<file path="src/rtl/key_event.sv">
// Turns four debounced active-low key levels into registered single-cycle
// press / release / long / repeat events plus a held level, one FSM per key.
`timescale 1ns/1ps
module key_event #(
  parameter int LONG_CYCLES   = 25000000,
  parameter int REPEAT_CYCLES = 5000000,
  parameter bit REPEAT_EN     = 1'b1,
  parameter int CNT_W         = 26
) (
  input  logic       clk50M,
  input  logic       rst_n,
  input  logic [3:0] keys_n,
  output logic [3:0] press,
  output logic [3:0] rel,     // release event; 'release' is a reserved word
  output logic [3:0] long,
  output logic [3:0] rpt,
  output logic [3:0] held
);

  localparam logic [CNT_W-1:0] LONG_TERM = CNT_W'(LONG_CYCLES - 1);
  localparam logic [CNT_W-1:0] RPT_TERM  = CNT_W'(REPEAT_CYCLES - 1);
  localparam logic [CNT_W-1:0] CNT_ONE   = CNT_W'(1);

  typedef enum logic [1:0] {
    IDLE     = 2'd0,
    PRESSED  = 2'd1,
    LONGHELD = 2'd2
  } state_t;

  genvar gi;
  generate
    for (gi = 0; gi < 4; gi++) begin : g_key
      state_t           state_q, state_d;
      logic [CNT_W-1:0] cnt_q, cnt_d;
      logic             press_q, press_d;
      logic             rel_q, rel_d;
      logic             long_q, long_d;
      logic             rpt_q, rpt_d;
      logic             held_q, held_d;

      always_comb begin
        state_d = state_q;
        cnt_d   = cnt_q;
        press_d = 1'b0;
        rel_d   = 1'b0;
        long_d  = 1'b0;
        rpt_d   = 1'b0;
        held_d  = held_q;
        case (state_q)
          IDLE: begin
            if (!keys_n[gi]) begin
              state_d = PRESSED;
              press_d = 1'b1;
              held_d  = 1'b1;
              cnt_d   = '0;
            end
          end
          PRESSED: begin
            // A release always beats a terminal count on the same edge.
            if (keys_n[gi]) begin
              state_d = IDLE;
              rel_d   = 1'b1;
              held_d  = 1'b0;
              cnt_d   = '0;
            end else if (cnt_q == LONG_TERM) begin
              state_d = LONGHELD;
              long_d  = 1'b1;
              cnt_d   = '0;
            end else begin
              cnt_d = cnt_q + CNT_ONE;
            end
          end
          LONGHELD: begin
            if (keys_n[gi]) begin
              state_d = IDLE;
              rel_d   = 1'b1;
              held_d  = 1'b0;
              cnt_d   = '0;
            end else if (REPEAT_EN) begin
              if (cnt_q == RPT_TERM) begin
                rpt_d = 1'b1;
                cnt_d = '0;
              end else begin
                cnt_d = cnt_q + CNT_ONE;
              end
            end else if (cnt_q != RPT_TERM) begin
              // Without auto-repeat the counter parks at terminal.
              cnt_d = cnt_q + CNT_ONE;
            end
          end
          default: begin
            state_d = IDLE;
            cnt_d   = '0;
            held_d  = 1'b0;
          end
        endcase
      end

      always_ff @(posedge clk50M or negedge rst_n) begin
        if (!rst_n) begin
          state_q <= IDLE;
          cnt_q   <= '0;
          press_q <= 1'b0;
          rel_q   <= 1'b0;
          long_q  <= 1'b0;
          rpt_q   <= 1'b0;
          held_q  <= 1'b0;
        end else begin
          state_q <= state_d;
          cnt_q   <= cnt_d;
          press_q <= press_d;
          rel_q   <= rel_d;
          long_q  <= long_d;
          rpt_q   <= rpt_d;
          held_q  <= held_d;
        end
      end

      assign press[gi] = press_q;
      assign rel[gi]   = rel_q;
      assign long[gi]  = long_q;
      assign rpt[gi]   = rpt_q;
      assign held[gi]  = held_q;
    end
  endgenerate

endmodule

</file>
<file path="config.mk">
export PLATFORM = ihp-sg13g2
export DESIGN_NAME = key_event
export DESIGN_NICKNAME = d
export VERILOG_FILES = /design/src/rtl/key_event.sv
export SDC_FILE = /design/constraint.sdc
export NUM_CORES = 1
export LEC_CHECK = 0
export ABC_AREA = 1
export BUFFER_PORTS_ARGS = -buffer_cell sg13g2_buf_2
export CAP_MARGIN = 20
export CORE_UTILIZATION = 25
export CTS_CLUSTER_DIAMETER = 150
export DETAILED_ROUTE_END_ITERATION = 8
export SLEW_MARGIN = 40
export SYNTH_ARGS = -nofsm -noshare
export SYNTH_HDL_FRONTEND = slang
export SYNTH_SLANG_ARGS = --single-unit
</file>
<file path="constraint.sdc">
create_clock -name clk50M -period 2.6 [get_ports clk50M]
set_clock_uncertainty 0.2 [all_clocks]
set_input_delay 0.13 -clock clk50M [delete_from_list [all_inputs] [get_ports clk50M]]
set_output_delay 0.13 -clock clk50M [all_outputs]
set_load 0.01 [all_outputs]
</file>
==> summary.md, run 1 <==
| Metric | Value |
|---|---|
| Root Driver | `buf_8` |
| Top FF cell, synth | `dfrbpq_1` |
| Max_cap viols | `0` |
| CTS sink count | `about 130` |
| Area Overhead vs Synth | `15.30%` |
| DRT Pass-1 Iters | `4` |
| Maximum vdd drop | `8.203 mV` |
| Post-Route WL | `19.42 mm` |
| Mapped Cells | `approximately 810` |
| Post-DR wirelength/cell | `21.75 um` |
| Pins over their slew limit | `0` |
| Finished Cell Area | `between 0.01 and 0.015 mm^2` |
| WL Metal2 | `between 10 and 15 mm` |
| Worst-margin pin slew | `roughly 390 ps` |
| Ant diodes | `0` |
| Synthesis-stage register bit count | `roughly 130` |
| Top-area cell type share of the netlist area | `0.5399` |
| DRT iter0 DRCs | `about 260` |
| Max clock buf depth | `3` |
| Final setup fails | `0` |
| TritonCTS clock tree | `built` |
| Die Width | `about 250 um` |
| Power Dens Cells | `414.9 mW/mm^2` |
| Hold slack | `99.11 ps` |
| Max Clock Freq | `462.8 MHz` |
| Initial antenna violation count | `0` |
| CP endpoint kind | `flop` |
| Area contributors post-synth | `dfrbpq_1 (54%), nor2_1 (7.0%), inv_1 (6.3%), nor3_1 (5.8%), nand2_1 (5.3%)` |
| Final period util | `0.8310` |
| Reg2Reg Depth | `11` |
| CTS buffer count | `49` |
| DP Area | `about 0.012 mm^2` |
| Setup TNS | `0 ps` |
| Tap Count | `0` |
| CP Max Fanout | `6` |
| Post-DP HPWL | `between 10 and 15 mm` |
| Grt total ovfl | `0` |
| Routability cong. | `~0.45` |
| Failing checks | `max-fanout violations` |
| HP Class | `reg2reg` |
| Sequential share of the synthesized area | `0.5399` |
| Initial Utilization | `0.2545` |
| Status | `finished, violations left` |
| Synth area leader | `dfrbpq_1` |
| Port bufs | `25` |
| Metal4 wire len | `between 200 and 300 um` |
| Overall routing resource usage | `0.04077` |
| Largest net degree at the start of global routing | `17` |
| Final ANT Viol Nets | `0` |
| Via count | `~5300` |
| Synth unique cells | `26` |
| Final #Nets | `897` |
| Routed vias/inst | `between 5 and 6` |
| Number of warnings issued by yosys | `1` |
| Data required, critical path | `roughly 2600 ps` |
| Clock H-tree levels | `5` |
| FF-to-FF Start | `g_key[1].cnt_q[1]` |
| Critical setup path kind | `reg2reg` |
| Die span in y | `253.9 um` |
| Final hold viol count | `0` |
| Avg Inst Size Synth | `14.82 um^2` |
| Boundary pin count | `26` |
| Reg-to-reg slack, setup | `about 440 ps` |
| Max-fanout violation count | `1` |
| Wire length of the first global-routing pass | `about 32 mm` |
| RSZ-0062 raised after global routing | `no` |
| Syn Nets | `814` |
| Metal3 WL | `slightly below 9 mm` |
| Share of cells above drive strength 1 | `0.09854` |
| Startpoint Class | `flop` |
| Final min period | `2161 ps` |
| CTS clk-pin slew, worst paths | `~20 ps` |
| Worst-Skew Late Latency | `~370 ps` |
| Vias in the first global route | `around 5500` |
| WP data arrival | `around 2200 ps` |
| Worst setup startpoint | `g_key[1].cnt_q[1]` |
| Core area | `between 0.04 and 0.05 mm^2` |
| Drt drc | `0` |
| Worst Setup EP | `g_key[1].cnt_q[23]` |
| Post-cts resize count | `0` |
| Static leakage | `about 2100 nW` |
| Row cnt | `57` |
| Reg-to-Reg End | `g_key[1].cnt_q[23]` |
| Die area | `around 0.064 mm^2` |
| Worst slew margin | `0.8452` |
| Synthesized area | `around 0.012 mm^2` |
[layer usage]
metal / GRT usage / part of all wire
Metal2: 0.09740 / 0.53
Metal3: 0.06830 / 0.45
Metal4: 0.0002017 / 0.015
Metal5: 0 / 0
[per-stage QoR]
stage                     utilization  instances  total power, W  setup WS (ps)
after floorplan                     -        808        0.003077          792.9
after global placement         0.2593        835        0.003172          602.0
after detailed placement       0.2593        835        0.003178          492.7
after CTS                      0.2935        893        0.005766          472.6
after global routing           0.2935        893        0.005914          319.3
final                          0.2935        893        0.005729          439.3
[final cells by class]
type                    count  area (um^2)
multi-input cells         509         4534
inverters                 141        771.1
clock inverters             4        21.77
repair buffers             58        511.7
fillers                  3103        33250
clock buffers              49         1504
flip-flops and latches    132         6467
[critical path, cell delays in order, from the launching register on]
cell,delay [ps]
dfrbpq_1,190
nand2_2,70
nor3_2,90
nand4_1,220
nor3_2,150
nand3_1,220
nor3_2,170
nand3_1,230
nor2_2,190
nand3_1,130
nand2b_1,110
a21oi_1,60
[cells in the mapped netlist, types with 7 or more instances]
master    count
a21oi_1      30
and2_1        7
and3_1       15
buf_1        25
dfrbpq_1    132
inv_1       139
nand2_1      88
nand2b_1      8
nand3_1      36
nand4_1      22
nor2_1      115
nor2b_1      11
nor3_1       77
nor4_1       16
o21ai_1      47
xnor2_1      10
[logic make-up (layout without fill, tap and decap cells)]
kind of cell / after synthesis / in the layout / synth area share
buffers and inverters: 167 / 252 / 0.08150
xor gates and xnor gates: 10 / 10 / 0.01212
DFF: 132 / 132 / 0.5399
AOI/OAI and AO/OA: 88 / 88 / 0.07059
and+or+nand+nor: 411 / 411 / 0.2959
[worst min-delay path by stage]
stage | from | end | slack, ps | cells after the start
floorplan | keys_n[0] | g_key[0].press_q | 0.3 | 1
global placement | g_key[3].cnt_q[10] | g_key[3].cnt_q[10] | 80 | 2
detailed placement | g_key[3].cnt_q[10] | g_key[3].cnt_q[10] | 80 | 2
CTS | keys_n[3] | g_key[3].press_q | 70 | 3
global route | keys_n[3] | g_key[3].press_q | 80 | 3
finish | g_key[3].cnt_q[19] | g_key[3].cnt_q[19] | 100 | 2
[registers in the layout, summed over array words and instances, names as in the netlist]
signal         count
g_key.rpt_q        4
g_key.cnt_q      104
g_key.held_q       4
g_key.long_q       4
g_key.rel_q        4
g_key.state_q      8
g_key.press_q      4
[power breakdown]
group | internal, W | switching, W | total, W
clock network | 0.00182 | 0.000745 | 0.00257
registers | 0.00287 | 0.0000297 | 0.00290
logic | 0.0000841 | 0.000177 | 0.000261
total | 0.00478 | 0.000952 | 0.00573
[cell usage in the layout, fill, tap and decap left out]
master / count
nand4_1: 22
inv_2: 2
dfrbpq_1: 132
inv_1: 143
nor4_1: 16
nand2_2: 3
nand2b_1: 8
nand2_1: 88
and2_1: 7
a21o_1: 5
nand3_1: 36
nand3b_1: 4
xnor2_1: 10
nor2b_2: 1
a221oi_1: 5
buf_1: 28
and3_1: 15
a21oi_1: 30
buf_16: 16
nor3_2: 4
dlygate4sd3_1: 5
nor2_2: 4
nor2_1: 115
buf_8: 33
o21ai_1: 47
buf_2: 25
a22oi_1: 1
nor2b_1: 11
nor3_1: 77
[what timing repair did]
action | CTS | global route
endpoints found under the hold margin | 65 | 0
setup buffers | 0 | 0
hold buffers | 5 | 0
Note: power is estimated with default switching activity, not from simulation.
==> inputs of run 2 (changes only) <==
==> constraint.sdc (replaced) <==
create_clock -name clk50M -period 1.9 [get_ports clk50M]
set_clock_uncertainty 0.2 [all_clocks]
set_input_delay 0.095 -clock clk50M [delete_from_list [all_inputs] [get_ports clk50M]]
set_output_delay 0.095 -clock clk50M [all_outputs]
set_load 0.01 [all_outputs]
==> run 2 against run 1 <==
Net effect:
- worst setup slack worse by 370 ps
- the flow still finishes with violations (max-fanout violations)
- largest cell class unchanged
- final area is 3.2% higher
- die area unchanged
- non-clock buffer count rose by 44
- via count is 4.4% higher
==> summary.md, run 2 (same netlist as run 1, synthesis figures left out) <==
| Metric | Value |
|---|---|
| Status | `finished, violations left` |
| Failing checks | `max-fanout violations` |
| DRT Pass-1 Iters | `4` |
| RSZ-0062 raised after global routing | `yes` |
| Share of cells above drive strength 1 | `0.1302` |
| WL Metal2 | `10.51 mm` |
| Data required, critical path | `slightly below 2000 ps` |
| Drt drc | `0` |
| Top routing layer in use | `Metal4` |
| Final hold viol count | `0` |
| Die Width | `253.9 um` |
| Worst-Skew Late Latency | `370 ps` |
| Worst slew margin | `0.8397` |
| Routed vias/inst | `just under 6` |
| HP Class | `in2reg` |
| CTS buffer count | `slightly below 50` |
| Die span in y | `between 200 and 300 um` |
| Initial Utilization | `0.2545` |
| # fillers | `about 3100` |
| DP Area | `~0.012 mm^2` |
| Max_cap viols | `0` |
| Startpoint Class | `flop` |
| Most frequent cells in the layout | `inv_1 (141), dfrbpq_1 (130), nor2_1 (109)` |
| Post-DR wirelength/cell | `around 22 um` |
| CP endpoint kind | `flop` |
| Power Dens Cells | `roughly 550 mW/mm^2` |
| Tap Count | `0` |
| Top flop regs | `g_key.cnt_q (104), g_key.state_q (8)` |
| Initial antenna violation count | `0` |
| Final setup fails | `0` |
| Maximum vdd drop | `between 4 and 5 mV` |
| DRT iter0 DRCs | `257` |
| Static leakage | `~2100 nW` |
| Max-fanout violation count | `1` |
| Final period util | `0.9624` |
| Pins over their slew limit | `0` |
| Routability cong. | `0.4492` |
| Wire length of the first global-routing pass | `32.73 mm` |
| Max Clock Freq | `between 500 and 600 MHz` |
| Vias in the first global route | `around 5600` |
| Final ANT Viol Nets | `0` |
| Largest reg by FF count | `g_key.cnt_q` |
| WP data arrival | `1870 ps` |
| Area Overhead vs Synth | `19.00%` |
| Root Driver | `buf_8` |
| Die area | `roughly 0.064 mm^2` |
| Most common cell after layout, fill and taps aside | `inv_1` |
| CTS sink count | `between 100 and 150` |
| Port bufs | `25` |
| Metal3 WL | `~9.3 mm` |
| Finished Cell Area | `approximately 0.014 mm^2` |
| Row cnt | `57` |
| TritonCTS clock tree | `built` |
| CTS clk-pin slew, worst paths | `approximately 20 ps` |
| Via count | `5583` |
| Fin cells | `about 940` |
| Core area | `0.04706 mm^2` |
| Post-DP HPWL | `14.79 mm` |
| Largest register FFs | `104` |
| Placed insts | `863` |
| Worst-margin pin slew | `between 400 and 500 ps` |
| Overall routing resource usage | `0.04156` |
| Post-Route WL | `20.28 mm` |
| Metal4 wire len | `around 460 um` |
| Largest net degree at the start of global routing | `17` |
| Final #Nets | `941` |
| Max clock buf depth | `3` |
| Grt total ovfl | `0` |
| CP Max Fanout | `5` |
| Boundary pin count | `26` |
| Clock H-tree levels | `5` |
| Critical setup path kind | `reg2reg` |
| Final min period | `roughly 1800 ps` |
| Ant diodes | `0` |
[run 2: changes by cell type in the layout (fill, tap and decap cells not counted), sizes merged]
cell	previous run	this run
buf	102	146
[run 2: path summary, 6_finish.rpt]
check / from / endpoint / slack, ps / cells after the start
min in group asynchronous: rst_n / g_key[0].cnt_q[9] / 270 / 3
worst max-delay path: g_key[1].cnt_q[1] / g_key[1].cnt_q[20] / 70 / 12
worst max register to register: g_key[1].cnt_q[1] / g_key[1].cnt_q[20] / 70 / 12
max in group asynchronous: rst_n / g_key[3].cnt_q[0] / 790 / 5
worst min-delay path: keys_n[0] / g_key[0].press_q / 70 / 3
worst min register to register: g_key[3].cnt_q[10] / g_key[3].cnt_q[10] / 90 / 2
[run 2: cell type report]
class / instances / area, um^2 / share of cell area
sequential: 132 / 6470 / 0.4540
multi-input combinational: 509 / 4625 / 0.3245
inverter: 141 / 778.4 / 0.05461
timing repair buffer: 102 / 852.8 / 0.05983
clock inverter: 4 / 21.77 / 0.001528
clock buffer: 49 / 1504 / 0.1055
[run 2: repair_timing]
item / CTS / global route
setup buffers: 0 / 16
hold buffers: 5 / 0
hold endpoints to repair: 93 / 0
endpoints found under the setup margin: 0 / 44
gates resized for setup: 0 / 28
[run 2: routing by layer]
layer   GRT usage  vias up
Metal4          0        0
Metal3    0.07093       84
Metal1          -     2989
Metal5          0        -
Metal2    0.09780     2510
[run 2: through the flow]
| stage | hold WS (ps) | total power [W] | setup WS, ps | TNS, ps | util |
|---|---|---|---|---|---|
| floorplan | -34.72 | 0.004210 | 92.88 | 0 | - |
| global placement | 73.33 | 0.004350 | 115.5 | 0 | 0.2640 |
| detailed placement | 72.77 | 0.004360 | 46.75 | 0 | 0.2640 |
| CTS | 32.09 | 0.007916 | 26.72 | 0 | 0.2981 |
| global route | 43.51 | 0.008132 | -45.40 | -221.9 | 0.3029 |
| finish | 71.45 | 0.007868 | 71.42 | 0 | 0.3029 |
[run 2: worst max-delay path, cell delays in order (launching register included)]
cell and delay [ps]:
dfrbpq_2 190, nand2_2 60, nor3_2 90, nand4_1 160, nor3_2 110, nand3_1 140, nor3_2 100, nand3_1 170
nor3_2 220, buf_2 140, nor2_2 40, o21ai_1 40, o21ai_1 50
[run 2: power breakdown]
| part | internal, W | total, W | switching [W] |
|---|---|---|---|
| clock network | 0.00250 | 0.00352 | 0.00102 |
| registers | 0.00393 | 0.00397 | 0.0000433 |
| logic | 0.000130 | 0.000379 | 0.000249 |
| total | 0.00655 | 0.00787 | 0.00131 |
==> inputs of run 3 (changes only) <==
--- a/config.mk
+++ b/config.mk
@@ -11,6 +11,7 @@
 export CORE_UTILIZATION = 25
 export CTS_CLUSTER_DIAMETER = 150
 export DETAILED_ROUTE_END_ITERATION = 8
+export SETUP_SLACK_MARGIN = 0.3
 export SLEW_MARGIN = 40
 export SYNTH_ARGS = -nofsm -noshare
 export SYNTH_HDL_FRONTEND = slang
==> run 3 against run 2 <==
Net effect:
- the flow still finishes with violations (max-fanout violations)
- critical endpoint is now g_key[1].cnt_q[10]
- global-route usage grew 0.40 points
- power grew 1.8%
- largest cell class unchanged
- largest power group unchanged
- combinational power grew 23%
- register-to-register slack lost 60 ps
==> summary.md, run 3 (same netlist as run 1, synthesis figures left out) <==
| Metric | Value |
|---|---|
| Status | `finished, violations left` |
| Failing checks | `max-fanout violations` |
| Critical setup path kind | `reg2reg` |
| Initial Utilization | `0.2545` |
| Final #Nets | `approximately 1100` |
| Data required, critical path | `about 1900 ps` |
| Initial antenna violation count | `0` |
| Drt drc | `0` |
| Max clock buf depth | `3` |
| Metal4 wire len | `1.154 mm` |
| Psw | `about 0.0014 W` |
| Grt total ovfl | `0` |
| Final min period | `between 1500 and 2000 ps` |
| Largest reg by FF count | `g_key.cnt_q` |
| Reg2Reg Depth | `17` |
| DP Area | `approximately 0.012 mm^2` |
| Share of cells above drive strength 1 | `0.2546` |
| Max_cap viols | `0` |
| Post-Route WL | `approximately 24 mm` |
| Overall routing resource usage | `0.04551` |
| CTS clk-pin slew, worst paths | `20 ps` |
| Post-DR wirelength/cell | `between 20 and 25 um` |
| WL Metal2 | `about 13 mm` |
| Die span in y | `between 200 and 300 um` |
| Worst slew margin | `0.8350` |
| Top flop regs | `g_key.cnt_q (104), g_key.state_q (8)` |
| Boundary pin count | `26` |
| WP data arrival | `about 1900 ps` |
| Largest net degree at the start of global routing | `17` |
| Post-DP HPWL | `14.75 mm` |
| Setup TNS | `0 ps` |
| CTS buffer count | `a little under 50` |
| Via count | `roughly 6300` |
| Die Width | `between 200 and 300 um` |
| DRT iter0 DRCs | `462` |
| HP Class | `in2reg` |
| CTS sink count | `around 130` |
| Crit path cell chain | `inv_2, nor3_2, nand4_1, nor3_2, buf_1, buf_1, buf_1, buf_2, buf_8, buf_8, buf_8, buf_8, buf_8, nand2_2, buf_1, nand2_1, o21ai_1` |
| Worst-margin pin slew | `~410 ps` |
| RSZ-0062 raised after global routing | `yes` |
| Crit path largest cell delay | `about 190 ps` |
| Metal3 WL | `between 9 and 10 mm` |
| Int Power | `about 0.0066 W` |
| CP Max Fanout | `4` |
| Power Dens Cells | `~500 mW/mm^2` |
| Final ANT Viol Nets | `0` |
| Routed vias/inst | `just under 6` |
| Buf+Inv Stages, Crit Path | `11` |
| Finished Cell Area | `around 0.016 mm^2` |
| Die area | `0.06445 mm^2` |
| Slowest CP cell | `dfrbpq_1` |
| TritonCTS clock tree | `built` |
| CP dominant cell by count | `buf_8` |
| Vias in the first global route | `~6000` |
| Area Overhead vs Synth | `33.43%` |
| Row cnt | `57` |
| Port bufs | `25` |
| Startpoint Class | `flop` |
| CP endpoint kind | `flop` |
| Max Clock Freq | `529.2 MHz` |
| Crit. path cell count | `17` |
| Clk pwr share | `0.445` |
| # fillers | `3003` |
| Comb power frac | `0.058` |
| Static leakage | `slightly above 2000 nW` |
| Family with the most delay on the worst path | `buffers and inverters` |
| Final core utilization | `0.3396` |
| Sw Ratio | `0.1745` |
| Max-fanout violation count | `1` |
| Hold path depth | `3` |
| Ant diodes | `0` |
| Final period util | `0.9945` |
| Core area | `around 0.047 mm^2` |
| DRT Pass-1 Iters | `4` |
| Routability cong. | `0.4467` |
| Final hold viol count | `0` |
| Most common cell after layout, fill and taps aside | `buf_1` |
| Tap Count | `0` |
| Final setup fails | `0` |
| Sequential Power Share | `0.497` |
| Wire length of the first global-routing pass | `35.88 mm` |
| Maximum vdd drop | `approximately 4.2 mV` |
| Clock H-tree levels | `5` |
| Worst-Skew Late Latency | `around 370 ps` |
| Root Driver | `buf_8` |
| Most frequent cells in the layout | `buf_1 (185), inv_1 (116), dfrbpq_1 (116)` |
| Pins over their slew limit | `0` |
| Largest register FFs | `roughly 100` |
[run 3: changes by cell type in the layout (fill, tap and decap cells not counted), sizes merged]
| cell | change |
|---|---|
| buf | +143 |
[run 3: worst min-delay path, cell delays in order]
cell and delay [ps]:
dlygate4sd3_1 340, buf_2 100, nor2_1 60
[run 3: repair_timing]
action	in CTS	in global routing
hold buffers	5	0
pin swaps	32	63
gates resized for setup	64	112
endpoints found under the hold margin	102	0
setup endpoints to repair	60	77
setup buffers	90	75
[run 3: cell type report]
class                           count  area [um^2]  share of cell area
Clock inverter                      4        21.77            0.001362
Timing Repair Buffer              244         2023              0.1266
Sequential cell                   132         6496              0.4064
Clock buffer                       50         1511             0.09457
Multi-Input combinational cell    509         5106              0.3195
Inverter                          141        823.7             0.05154
[run 3: metrics by stage]
step | setup slack (ps) | hold slack [ps] | power, W | instances
2_1_floorplan | 98.25 | -34.72 | 0.004215 | 808
3_3_place_gp | 55.88 | 74.18 | 0.004354 | 856
3_5_place_dp | 22.11 | 80.55 | 0.004366 | 856
4_1_cts | 110.0 | 47.95 | 0.007987 | 1005
6_report | 10.41 | 73.99 | 0.008010 | 1080
5_1_grt | -135.6 | 45.32 | 0.008238 | 1080
[run 3: routing by layer]
metal,share of wire,GRT usage,vias up
Metal5,0.00050,0,-
Metal4,0.048,0.0002689,3
Metal3,0.40,0.07109,211
Metal2,0.55,0.1153,2820
Metal1,-,-,3283
[run 3: power groups by stage]
stage          combinational, W  clock [W]  sequential [W]
3_5_place_dp           0.000365          0         0.00400
3_3_place_gp           0.000361          0         0.00399
6_report               0.000465    0.00357         0.00398
5_1_grt                0.000519    0.00373         0.00399
2_1_floorplan          0.000227          0         0.00399
4_1_cts                0.000430    0.00358         0.00397
[run 3: final timing paths]
path	start	slack, ps	endpoint
setup / recovery	g_key[1].cnt_q[2]	10	g_key[1].cnt_q[10]
hold / removal	keys_n[0]	70	g_key[0].press_q
setup reg to reg	g_key[1].cnt_q[2]	10	g_key[1].cnt_q[10]
hold reg to reg	g_key[3].cnt_q[10]	90	g_key[3].cnt_q[10]
max in group asynchronous	rst_n	760	g_key[1].cnt_q[24]
min in group asynchronous	rst_n	170	g_key[2].cnt_q[18]
